$ cat src/rtl/vga_pkg.sv
// Shared raster types and default 640x480@60 timing for the video output stage.
// Pure declarations; no logic, no latency.
package vga_pkg;

   typedef logic [10:0] coord_t;

   localparam int H_ACTIVE_DEF = 640;
   localparam int H_FP_DEF     = 16;
   localparam int H_SYNC_DEF   = 96;
   localparam int H_BP_DEF     = 48;
   localparam int V_ACTIVE_DEF = 480;
   localparam int V_FP_DEF     = 10;
   localparam int V_SYNC_DEF   = 2;
   localparam int V_BP_DEF     = 33;
   localparam int PIPE_LAT_DEF = 2;

   typedef struct packed {
      logic act;
      logic hs;
      logic vs;
   } raster_ctl_t;

   // Blanked with both syncs idle: the state the pins show before any real pixel arrives.
   localparam raster_ctl_t CTL_IDLE = '{act: 1'b0, hs: 1'b1, vs: 1'b1};

endpackage

$ cat src/rtl/vga_delay_line.sv
// Enable-gated shift register of DEPTH stages; output is the input DEPTH enabled steps ago.
// Holds completely while en_i is low; reset loads every stage with RST_VAL.
module vga_delay_line #(
   parameter int               WIDTH   = 3,
   parameter int               DEPTH   = 2,
   parameter logic [WIDTH-1:0] RST_VAL = '0
) (
   input  logic             clk,
   input  logic             resetN,
   input  logic             en_i,
   input  logic [WIDTH-1:0] d_i,
   output logic [WIDTH-1:0] q_o
);

   logic [WIDTH-1:0] stage_q [DEPTH];

   always_ff @(posedge clk or negedge resetN) begin
      if (!resetN) begin
         for (int i = 0; i < DEPTH; i++) stage_q[i] <= RST_VAL;
      end else if (en_i) begin
         stage_q[0] <= d_i;
         for (int i = 1; i < DEPTH; i++) stage_q[i] <= stage_q[i-1];
      end
   end

   assign q_o = stage_q[DEPTH-1];

endmodule

$ cat src/rtl/vga_raster_out.sv
// Raster master and VGA pin stage: drives pixelX/Y/startOfFrame and registers the mux colours onto the DAC.
// Pixel on pixelX/Y reaches the pins PIPE_LAT+1 pix_en steps later; pix_en low freezes every register.
module vga_raster_out
   import vga_pkg::*;
#(
   parameter int H_ACTIVE = H_ACTIVE_DEF,
   parameter int H_FP     = H_FP_DEF,
   parameter int H_SYNC   = H_SYNC_DEF,
   parameter int H_BP     = H_BP_DEF,
   parameter int V_ACTIVE = V_ACTIVE_DEF,
   parameter int V_FP     = V_FP_DEF,
   parameter int V_SYNC   = V_SYNC_DEF,
   parameter int V_BP     = V_BP_DEF,
   parameter int PIPE_LAT = PIPE_LAT_DEF
) (
   input  logic       clk,
   input  logic       resetN,
   input  logic       pix_en,
   input  logic [3:0] Red_level,
   input  logic [3:0] Green_level,
   input  logic [3:0] Blue_level,
   output coord_t     pixelX,
   output coord_t     pixelY,
   output logic       startOfFrame,
   output logic [3:0] vga_r,
   output logic [3:0] vga_g,
   output logic [3:0] vga_b,
   output logic       vga_hs,
   output logic       vga_vs,
   output logic       vga_blank_n
);

   localparam int H_TOTAL = H_ACTIVE + H_FP + H_SYNC + H_BP;
   localparam int V_TOTAL = V_ACTIVE + V_FP + V_SYNC + V_BP;

   localparam coord_t H_LAST   = coord_t'(H_TOTAL - 1);
   localparam coord_t V_LAST   = coord_t'(V_TOTAL - 1);
   localparam coord_t H_VIS    = coord_t'(H_ACTIVE);
   localparam coord_t V_VIS    = coord_t'(V_ACTIVE);
   localparam coord_t HS_START = coord_t'(H_ACTIVE + H_FP);
   localparam coord_t HS_END   = coord_t'(H_ACTIVE + H_FP + H_SYNC);
   localparam coord_t VS_START = coord_t'(V_ACTIVE + V_FP);
   localparam coord_t VS_END   = coord_t'(V_ACTIVE + V_FP + V_SYNC);

   if (H_TOTAL > 2048 || V_TOTAL > 2048) begin : g_total_chk
      $error("vga_raster_out: H_TOTAL/V_TOTAL do not fit 11-bit coordinates");
   end
   if (PIPE_LAT < 1 || PIPE_LAT > 8) begin : g_lat_chk
      $error("vga_raster_out: PIPE_LAT must be within 1..8");
   end

   coord_t h_q, h_d, v_q, v_d;

   always_comb begin
      h_d = h_q + coord_t'(1);
      v_d = v_q;
      if (h_q == H_LAST) begin
         h_d = '0;
         v_d = (v_q == V_LAST) ? '0 : v_q + coord_t'(1);
      end
   end

   always_ff @(posedge clk or negedge resetN) begin
      if (!resetN) begin
         h_q <= '0;
         v_q <= '0;
      end else if (pix_en) begin
         h_q <= h_d;
         v_q <= v_d;
      end
   end

   assign pixelX = h_q;
   assign pixelY = v_q;

   // Gated by pix_en so the pulse stays one clk wide however slowly the raster steps.
   assign startOfFrame = pix_en && (h_q == H_LAST) && (v_q == V_LAST);

   raster_ctl_t ctl_raw, ctl_dly;

   always_comb begin
      ctl_raw.act = (h_q < H_VIS) && (v_q < V_VIS);
      ctl_raw.hs  = !((h_q >= HS_START) && (h_q < HS_END));
      ctl_raw.vs  = !((v_q >= VS_START) && (v_q < VS_END));
   end

   // Sync/blank wait here while the drawing units and mux turn the same coordinates into colour.
   vga_delay_line #(
      .WIDTH  ($bits(raster_ctl_t)),
      .DEPTH  (PIPE_LAT),
      .RST_VAL(CTL_IDLE)
   ) u_ctl_dly (
      .clk   (clk),
      .resetN(resetN),
      .en_i  (pix_en),
      .d_i   (ctl_raw),
      .q_o   (ctl_dly)
   );

   logic [3:0] r_q, g_q, b_q;
   logic       hs_q, vs_q, blank_n_q;

   always_ff @(posedge clk or negedge resetN) begin
      if (!resetN) begin
         r_q       <= '0;
         g_q       <= '0;
         b_q       <= '0;
         hs_q      <= 1'b1;
         vs_q      <= 1'b1;
         blank_n_q <= 1'b0;
      end else if (pix_en) begin
         r_q       <= ctl_dly.act ? Red_level   : 4'h0;
         g_q       <= ctl_dly.act ? Green_level : 4'h0;
         b_q       <= ctl_dly.act ? Blue_level  : 4'h0;
         hs_q      <= ctl_dly.hs;
         vs_q      <= ctl_dly.vs;
         blank_n_q <= ctl_dly.act;
      end
   end

   assign vga_r       = r_q;
   assign vga_g       = g_q;
   assign vga_b       = b_q;
   assign vga_hs      = hs_q;
   assign vga_vs      = vs_q;
   assign vga_blank_n = blank_n_q;

endmodule

$ cat config.mk
export PLATFORM = asap7
export DESIGN_NAME = vga_raster_out
export DESIGN_NICKNAME = d
export VERILOG_FILES = /design/src/rtl/vga_pkg.sv /design/src/rtl/vga_delay_line.sv /design/src/rtl/vga_raster_out.sv
export SDC_FILE = /design/constraint.sdc
export NUM_CORES = 1
export LEC_CHECK = 0
export ABC_AREA = 1
export BUFFER_PORTS_ARGS = -buffer_cell BUFx2_ASAP7_75t_R
export CAP_MARGIN = 20
export CORE_AREA = 1 1 9.6 9.8
export CORNER = TC
export CTS_BUF_LIST = BUFx4_ASAP7_75t_R BUFx8_ASAP7_75t_R
export DETAILED_ROUTE_END_ITERATION = 16
export DIE_AREA = 0 0 10.6 10.8
export GPL_TIMING_DRIVEN = 0
export PLACE_DENSITY = 0.82
export RECOVER_POWER = 100
export SLEW_MARGIN = 20
export SYNTH_ARGS = -nofsm -noshare
export SYNTH_HDL_FRONTEND = slang
export SYNTH_HIERARCHICAL = 1
export SYNTH_MINIMUM_KEEP_SIZE = 0
export SYNTH_SLANG_ARGS = --single-unit
$ cat constraint.sdc
# times in ps, capacitances in fF
create_clock -name clk -period 230 [get_ports clk]
set_clock_uncertainty 20 [all_clocks]
set_input_delay 11.5 -clock clk [delete_from_list [all_inputs] [get_ports clk]]
set_output_delay 11.5 -clock clk [all_outputs]
set_load 0.5 [all_outputs]
==> results.json, run 1 <==
{
  "violations": "setup timing",
  "seq_area_frac_synth": 0.4355,
  "tns_ps": -428.7,
  "period_minus_slack_ps": 277.4,
  "fin_nets": 458,
  "synthesis.area_sq_um": 37.43,
  "rsz0062_at_grt": "yes",
  "multi_input_area_sq_um": 18.30,
  "cts.path.max_buffers": 2,
  "clk_pin_slew_ps": 27,
  "clock_sinks": 43,
  "fin_area_sq_um": 54.21,
  "synth_cells": 254,
  "vdd_drop_max_v": 0.003471,
  "path_class": "flop to output pin",
  "min_to": "vga_g[3]",
  "cts_root_buf": "BUFx4",
  "setup_ws_ps": -47.40,
  "holdPathStages": 5,
  "grt_max_degree": 38,
  "power_density_mw_per_mm2": 10980,
  "finalHoldViolations": 0,
  "startpoint_type": "flop",
  "insertion_delay_ps": 58,
  "io-pin-count": 53,
  "dr.pass1.iters": 2,
  "fp.dieW_microns": 10.60,
  "tritoncts": "done",
  "yosys_warnings": 33,
  "final_max_slew_viol_count": 0,
  "fin_util": 0.7354,
  "cp_data_required_time_ps": 199,
  "crit_path_max_fanout": 3,
  "ys_seq_elements": 43,
  "r2r_end": "pixelY[4]",
  "grt_overflow": 0,
  "coreArea_sq_um": 73.72,
  "dieArea_sq_um": 114.5,
  "portBuffers": 52,
  "first_iter_violations": 37,
  "power.total_w": 0.0005950,
  "gp_congestion": 0.5079,
  "drc_errors": 0,
  "synth.distinct_cells": 35,
  "drv_cap": 0,
  "avgSynthCellArea_sq_um": 0.1474,
  "post-dp-hpwl_microns": 515.4,
  "status": "finished, violations left",
  "r2r-start": "pixelX[2]",
  "reg2reg_depth": 6,
  "cp-end-kind": "output pin",
  "crit_arrival_ps": 246,
  "ant_nets": 0,
  "grt_pass1_vias": 2840,
  "fillCellCount": 350,
  "wl_per_cell_microns": 1.691,
  "max_freq_mhz": 3605,
  "row_count": 32,
  "die_y_microns": 10.80,
  "dp.cells": 411,
  "diodes": 0,
  "final_layout_size_suffix_gt1_frac": 0.5338,
  "placed_cell_area_sq_um": 44.95,
  "htreeDepth": 2,
  "r2r_setup_slack_ps": -30,
  "vias": 2942,
  "avgViaCountPerCell": 5.791,
  "routed_wl_microns": 859,
  "grtUsageTotal": 0.08972,
  "max_slew_margin": 0.4832,
  "instances_no_fill": 508,
  "ff_latch_area_sq_um": 16.30,
  "period_share": 1.206,
  "start_util": 0.5077,
  "cellLeakagePower_nw": 46.03,
  "numCtsBuffers": 5,
  "hold_class": "input port to flop",
  "min_from": "Green_level[3]",
  "worst_pin_slew_ps": 165.4,
  "setup_viol": 20,
  "area_growth_pct": 44.84,
  "grt_pass1_wl_microns": 1295
}
-- registers in the layout (all words and copies together), names as in the netlist --
name / cells
pixelX: 11
vga_r: 4
vga_g: 4
pixelY: 11
vga_blank_n: 1
u_ctl_dly/stage_q: 3
vga_vs: 1
u_ctl_dly/q_o: 3
vga_b: 4
vga_hs: 1
-- kinds of logic after synthesis --
family                 after synthesis  share of synthesized area
other                                2                   0.002337
buffers and inverters               58                    0.09973
AND/OR/NAND/NOR                    100                     0.2863
AO/OA/AOI/OAI                       38                     0.1192
XOR/XNOR                            13                    0.05688
flip-flops                          43                     0.4355
-- what timing repair did --
action | CTS | global route
setup buffers | 29 | 16
hold endpoints to repair | 58 | 0
hold buffers | 45 | 0
endpoints found under the setup margin | 24 | 37
resized for setup | 18 | 17
pin swaps | 19 | 15
cloned | 1 | 0
-- Yosys cell counts, drive strengths merged --
cell type | count | area, sq um
INV | 49 | 2.785
DFFASRHQN | 43 | 16.30
NAND2 | 32 | 3.558
NOR2 | 25 | 2.420
AND2 | 15 | 1.371
AND3 | 13 | 1.137
AO22 | 12 | 1.575
OAI21 | 12 | 1.400
XOR2 | 12 | 1.968
BUF | 9 | 0.9477
AOI21 | 5 | 0.5832
AO21 | 4 | 0.3499
NAND3 | 4 | 0.7727
NOR3 | 4 | 0.7727
OA21 | 4 | 0.4082
OR4 | 3 | 0.3062
AND4 | 2 | 0.2041
TIEHI | 2 | 0.08748
AO221 | 1 | 0.1458
OR2 | 1 | 0.08748
OR3 | 1 | 0.08748
XNOR2 | 1 | 0.1604
-- final cells by class --
cell class,instances,share of cell area
plain buffers,8,0.01614
clock buffers,5,0.009414
clock inverters,3,0.004303
inverters,49,0.05352
multi-input cells,152,0.3375
flip-flops and latches,43,0.3007
well taps,64,0.03443
tie cells,43,0.03470
repair buffers,141,0.2093
-- how the worst max path moves through the flow --
stage	start	slack [ps]	depth (start not counted)	endpoint
floorplan	pixelX[1]	-27	5	pixelY[10]
detailed placement	pixelX[10]	-44	6	pixelY[10]
global placement	pixelX[1]	-42	5	pixelY[10]
global route	pixelX[8]	-53	6	startOfFrame
CTS	pixelX[3]	-51	5	startOfFrame
finish	pixelX[0]	-47	5	startOfFrame
-- cells in the final DEF (no fill, tap or decap), drive strengths merged, types with 2 or more instances in the layout --
| cell type | count |
|---|---|
| AND2 | 15 |
| AND3 | 13 |
| AND4 | 2 |
| AO21 | 4 |
| AO22 | 12 |
| AOI21 | 5 |
| BUF | 154 |
| DFFASRHQN | 43 |
| INV | 52 |
| NAND2 | 32 |
| NAND3 | 4 |
| NOR2 | 26 |
| NOR3 | 4 |
| OA21 | 4 |
| OAI21 | 12 |
| OR4 | 3 |
| TIEHI | 43 |
| XOR2 | 12 |
-- per-stage QoR --
| stage | setup slack, ps | hold WS (ps) |
|---|---|---|
| after detailed placement | -43.56 | 15.25 |
| after floorplan | -26.82 | -35.17 |
| after global placement | -41.60 | 14.86 |
| final | -47.40 | 0.2420 |
| after CTS | -51.24 | 0.8789 |
| after global routing | -53.38 | 0.7128 |
-- critical path: stages (launching register included) --
cell and delay [ps]:
DFFASRHQNx1 66, INVx1 28, AND3x1 30, AND2x2 22
AND3x1 25, BUFx3 18
-- metal layers --
layer	routed length, microns	track usage
M7	0	0
M6	0	0
M5	35	0.02831
M4	83	0.02175
M3	468	0.2024
M2	271	0.1824
-- power by group --
group,leakage (nW),switching (W),internal [W]
registers,7.03,0.0000241,0.000190
logic,38.2,0.000127,0.000129
clock network,0.853,0.0000788,0.0000453
Power figures use the tool's default switching activity.
==> run 2: changes to the inputs <==
CORE_AREA = 1 1 11.5 11.7   (was 1 1 9.6 9.8)
DIE_AREA = 0 0 12.5 12.7   (was 0 0 10.6 10.8)
PLACE_DENSITY = 0.61   (was 0.82)
==> run 2 against run 1 <==
Against the previous run: the run still ends with setup timing unresolved; sequential power is essentially flat; combinational power barely moved; clock power is essentially flat; global-route usage is 2.9 points lower; cell area is 0.40% higher; worst hold slack gained 0.72 ps.
==> results.json, run 2 (synthesized netlist as in run 1, its figures left out) <==
{
  "rsz0062_at_grt": "yes",
  "crit_slowest_cell": "DFFASRHQNx1",
  "cts_root_buf": "BUFx4",
  "m2Wirelength_microns": 296,
  "vias": 2810,
  "critical_path.most_common_cell": "AND3x1",
  "r2r_setup_slack_ps": -29,
  "coreArea_sq_um": 109.7,
  "dp.cells": 425,
  "gp_congestion": 0.5343,
  "finalHoldViolations": 0,
  "cpPeakStageDelay_ps": 65,
  "hold_class": "input port to flop",
  "worst_pin_slew_ps": 167.6,
  "cts.path.max_buffers": 2,
  "final_max_slew_viol_count": 0,
  "wl_per_cell_microns": 1.486,
  "instances_no_fill": 521,
  "place_ws_ps": -44.84,
  "grtUsageTotal": 0.06108,
  "placed_cell_area_sq_um": 45.36,
  "vdd_drop_max_v": 0.004082,
  "diodes": 0,
  "r2r-start": "pixelX[3]",
  "portBuffers": 52,
  "power_density_mw_per_mm2": 10900,
  "drc_errors": 0,
  "area_growth_pct": 45.42,
  "path_class": "flop to output pin",
  "fin_util": 0.4959,
  "layout_common_cells": "102 x BUFx2, 43 x DFFASRHQNx1, 43 x TIEHIx1",
  "routed_wl_microns": 774,
  "dr_wl_m3_microns": 384,
  "io-pin-count": 53,
  "max_slew_margin": 0.4764,
  "setup_ws_ps": -49.82,
  "tritoncts": "done",
  "die_y_microns": 12.70,
  "grt_pass1_wl_microns": 1271,
  "avgViaCountPerCell": 5.393,
  "setup_viol": 21,
  "insertion_delay_ps": 58,
  "cp_cell_sequence": "BUFx6f > INVx4 > AND3x1 > AND3x1 > AND3x1 > BUFx3",
  "holdPathStages": 5,
  "multi_input_area_sq_um": 18.02,
  "reg2reg_depth": 6,
  "min_to": "u_ctl_dly/stage_q[4]",
  "wl_m4_microns": 83,
  "period_share": 1.217,
  "grt_max_degree": 38,
  "dieArea_sq_um": 158.8,
  "crit_arrival_ps": 248,
  "max_freq_mhz": 3574,
  "drv_cap": 0,
  "cellLeakagePower_nw": 45.27,
  "clk_pin_slew_ps": 28,
  "fp.dieW_microns": 12.50,
  "crit_path_max_fanout": 2,
  "htreeDepth": 2,
  "start_util": 0.3410,
  "ant_nets": 0,
  "min_from": "pix_en",
  "post-dp-hpwl_microns": 526.1,
  "cp-end-kind": "output pin",
  "fin_area_sq_um": 54.43,
  "r2r_end": "pixelY[10]",
  "numCtsBuffers": 5,
  "fillCellCount": 564,
  "holdWs_ps": 0.9667,
  "first_iter_violations": 38,
  "fin_nets": 457,
  "row_count": 39,
  "grt_overflow": 0,
  "status": "finished, violations left",
  "clock_sinks": 43,
  "startpoint_type": "flop",
  "cp_data_required_time_ps": 199,
  "final_layout_size_suffix_gt1_frac": 0.5260,
  "ff_latch_area_sq_um": 16.30,
  "violations": "setup timing",
  "grt_pass1_vias": 2723,
  "period_minus_slack_ps": 279.8,
  "final_common_cell": "BUFx2",
  "dr.pass1.iters": 4
}
==> run 2: worst max-delay path: cells and delay by family, from the launching register on <==
family,cells,cell delay (ps)
buf+inv,3,48
flops,1,65
simple gates,3,76
==> run 2: through the flow <==
stage          setup TNS [ps]  total power, W
2_1_floorplan          -205.9       0.0003493
3_3_place_gp           -462.5       0.0003921
3_5_place_dp           -477.9       0.0003937
4_1_cts                -510.5       0.0005929
5_1_grt                -521.0       0.0006191
6_report               -357.5       0.0005933
==> run 2: worst max-delay path by stage <==
stage                         start            to  slack, ps  cells past startpoint
after global placement    pixelX[1]    pixelY[10]        -42                      5
after CTS                 pixelY[2]  startOfFrame        -52                      6
after global routing      pixelY[1]  startOfFrame        -59                      5
final                     pixelY[2]  startOfFrame        -50                      6
after floorplan           pixelX[1]    pixelY[10]        -27                      5
after detailed placement  pixelX[1]    pixelY[10]        -45                      5
==> run 2: where the power goes <==
| group | leakage, nW | internal [W] | switching, W |
|---|---|---|---|
| clock | 0.853 | 0.0000453 | 0.0000782 |
| sequential | 7.03 | 0.000190 | 0.0000240 |
| combinational | 37.4 | 0.000135 | 0.000121 |
| total | 45.3 | 0.000370 | 0.000223 |
==> run 2: cell type report <==
type	count	area share
timing repair buffer	140	0.2079
multi-input combinational	152	0.3311
tap	78	0.04179
clock inverter	3	0.004286
sequential	43	0.2995
clock buffer	5	0.009376
tie	43	0.03456
buffer	8	0.01661
inverter	49	0.05492
==> run 2: metal layers <==
layer	global-route usage	part of all wire	vias to the layer above
M1	-	-	1112
M2	0.1445	0.38	1529
M3	0.1241	0.50	150
M4	0.02181	0.11	19
M5	0.007728	0.013	0
M6	0	0	0
M7	0	0	-
==> run 2: timing repair <==
action,CTS,global route
gates resized for setup,28,20
cloned,1,0
hold endpoints to repair,58,0
setup buffers,30,12
endpoints found under the setup margin,28,28
hold buffers,48,0
pin swaps,25,21
==> run 3: changes to the inputs <==
SETUP_SLACK_MARGIN = 2.0   (was unset)
==> run 3 against run 2 <==
Against the previous run: the flow still finishes with violations (setup timing); register-to-register slack got worse by 4 ps; sequential power barely moved; sequential cell count did not move; utilization rose by 1.0 points; sequential share of layout area fell by 0.61 points; die area did not move; combinational power barely moved; worst hold slack improved by 1.1 ps; critical path depth fell by 1; largest power group unchanged; highest routed layer unchanged.
==> results.json, run 3 (synthesized netlist as in run 1, its figures left out) <==
{
  "status": "finished, violations left",
  "violations": "setup timing",
  "tns_ps": -426.2,
  "drc_errors": 0,
  "hold_class": "input port to flop",
  "row_count": 39,
  "grt_pass1_vias": 2764,
  "portBuffers": 52,
  "avgViaCountPerCell": 5.365,
  "period_minus_slack_ps": 279.4,
  "first_iter_violations": 9,
  "cts_root_buf": "BUFx4",
  "coreArea_sq_um": 109.7,
  "critical_path.most_common_cell": "AND3x1",
  "rsz0062_at_grt": "yes",
  "cpPeakStageDelay_ps": 63,
  "multi_input_area_sq_um": 18.46,
  "vias": 2811,
  "vdd_drop_max_v": 0.003581,
  "startpoint_type": "flop",
  "crit_buf_inv": 1,
  "cts.path.max_buffers": 2,
  "final_common_cell": "BUFx2",
  "ff_latch_area_sq_um": 16.30,
  "dieArea_sq_um": 158.8,
  "grt_pass1_wl_microns": 1267,
  "dr.pass1.iters": 3,
  "gp_congestion": 0.5180,
  "place_ws_ps": -46.16,
  "period_share": 1.215,
  "placed_cell_area_sq_um": 45.36,
  "layout_common_cells": "99 x BUFx2, 43 x DFFASRHQNx1, 43 x TIEHIx1",
  "ant_nets": 0,
  "finalHoldViolations": 0,
  "area_growth_pct": 48.42,
  "numCtsBuffers": 5,
  "wl_per_cell_microns": 1.502,
  "fin_area_sq_um": 55.55,
  "setup_viol": 21,
  "power_density_mw_per_mm2": 10890,
  "setup_ws_ps": -49.43,
  "io-pin-count": 53,
  "grt.m2_usage": 0.1376,
  "htreeDepth": 2,
  "worst_pin_slew_ps": 177.8,
  "insertion_delay_ps": 58,
  "tritoncts": "done",
  "post-dp-hpwl_microns": 534.8,
  "fin_nets": 460,
  "holdWs_ps": 2.092,
  "crit_arrival_ps": 248,
  "grt_max_degree": 38,
  "crit_path_max_fanout": 3,
  "drv_cap": 0,
  "start_util": 0.3410,
  "clk_pin_slew_ps": 27,
  "max_slew_margin": 0.4444,
  "gr-max-usage-layer": "M2",
  "grt_use_m4": 0.02052,
  "fillCellCount": 577,
  "cp_data_required_time_ps": 199,
  "die_y_microns": 12.70,
  "cp_cell_sequence": "AND2x2 > AND3x1 > AND3x1 > AND3x1 > BUFx3",
  "fp.dieW_microns": 12.50,
  "grt_overflow": 0,
  "final_layout_size_suffix_gt1_frac": 0.5404,
  "grtUsageTotal": 0.06136,
  "final_max_slew_viol_count": 0,
  "routed_wl_microns": 787,
  "use_m3": 0.1300,
  "cp-end-kind": "output pin",
  "clock_sinks": 43,
  "crit_slowest_cell": "DFFASRHQNx1",
  "cp_top_family": "simple AND/OR/NAND/NOR gates",
  "path_class": "flop to output pin",
  "fin_util": 0.5062,
  "diodes": 0,
  "cellLeakagePower_nw": 47.35,
  "max_freq_mhz": 3579
}
run 3: cell types whose count changed in the layout (fill, tap and decap cells not counted), moves of 3 or more:
cell and delta:
BUFx6f +5, BUFx2 -3, BUFx3 +3, NOR2x1 -3, NOR2x2 +3
run 3: metal layers:
metal / routed length [microns] / share of wire
M4: 61 / 0.078
M5: 16 / 0.020
M3: 405 / 0.51
M7: 0 / 0
M6: 0 / 0
M2: 304 / 0.39
run 3: repair_timing:
item | CTS | global route
setup buffers | 34 | 13
gates resized for setup | 40 | 23
hold buffers | 44 | 2
cloned | 1 | 0
hold endpoints to repair | 58 | 2
pin swaps | 28 | 18
endpoints found under the setup margin | 34 | 28
run 3: cell type report:
class | instances | area share
multi-input cells | 152 | 0.3323
plain buffers | 8 | 0.01549
tie cells | 43 | 0.03386
flip-flops and latches | 43 | 0.2934
clock buffers | 6 | 0.01234
well taps | 78 | 0.04094
clock inverters | 2 | 0.002362
inverters | 49 | 0.05512
repair buffers | 143 | 0.2142
run 3: report_power, final:
| group | internal, W | switching (W) |
|---|---|---|
| sequential | 0.000190 | 0.0000248 |
| combinational | 0.000135 | 0.000122 |
| clock | 0.0000570 | 0.0000753 |
run 3: metrics by stage:
stage | total power [W] | instances
after detailed placement | 0.0003950 | 425
after global placement | 0.0003922 | 425
after floorplan | 0.0003493 | 295
after global routing | 0.0006288 | 524
final | 0.0006050 | 524
after CTS | 0.0006076 | 511
run 3: worst register-to-register path, stage by stage, from the launching register on:
cell,delay [ps]
DFFASRHQNx1,62
BUFx6f,21
BUFx3,17
BUFx6f,18
NOR2x2,14
NAND2x2,20
NOR2x2,18
NAND2x1,17
XOR2x2,29
OAI21x1,12
run 3: worst paths after layout:
kind	from	slack, ps	endpoint	cells past startpoint
max reg2reg	pixelY[2]	-33	pixelY[7]	9
max	pixelY[0]	-49	startOfFrame	5
min reg2reg	u_ctl_dly/stage_q[5]	36	u_ctl_dly/stage_q[5]	1
min in group asynchronous	resetN	11	vga_hs	6
max in group asynchronous	resetN	107	pixelX[0]	6
min	pix_en	2	u_ctl_dly/stage_q[3]	5
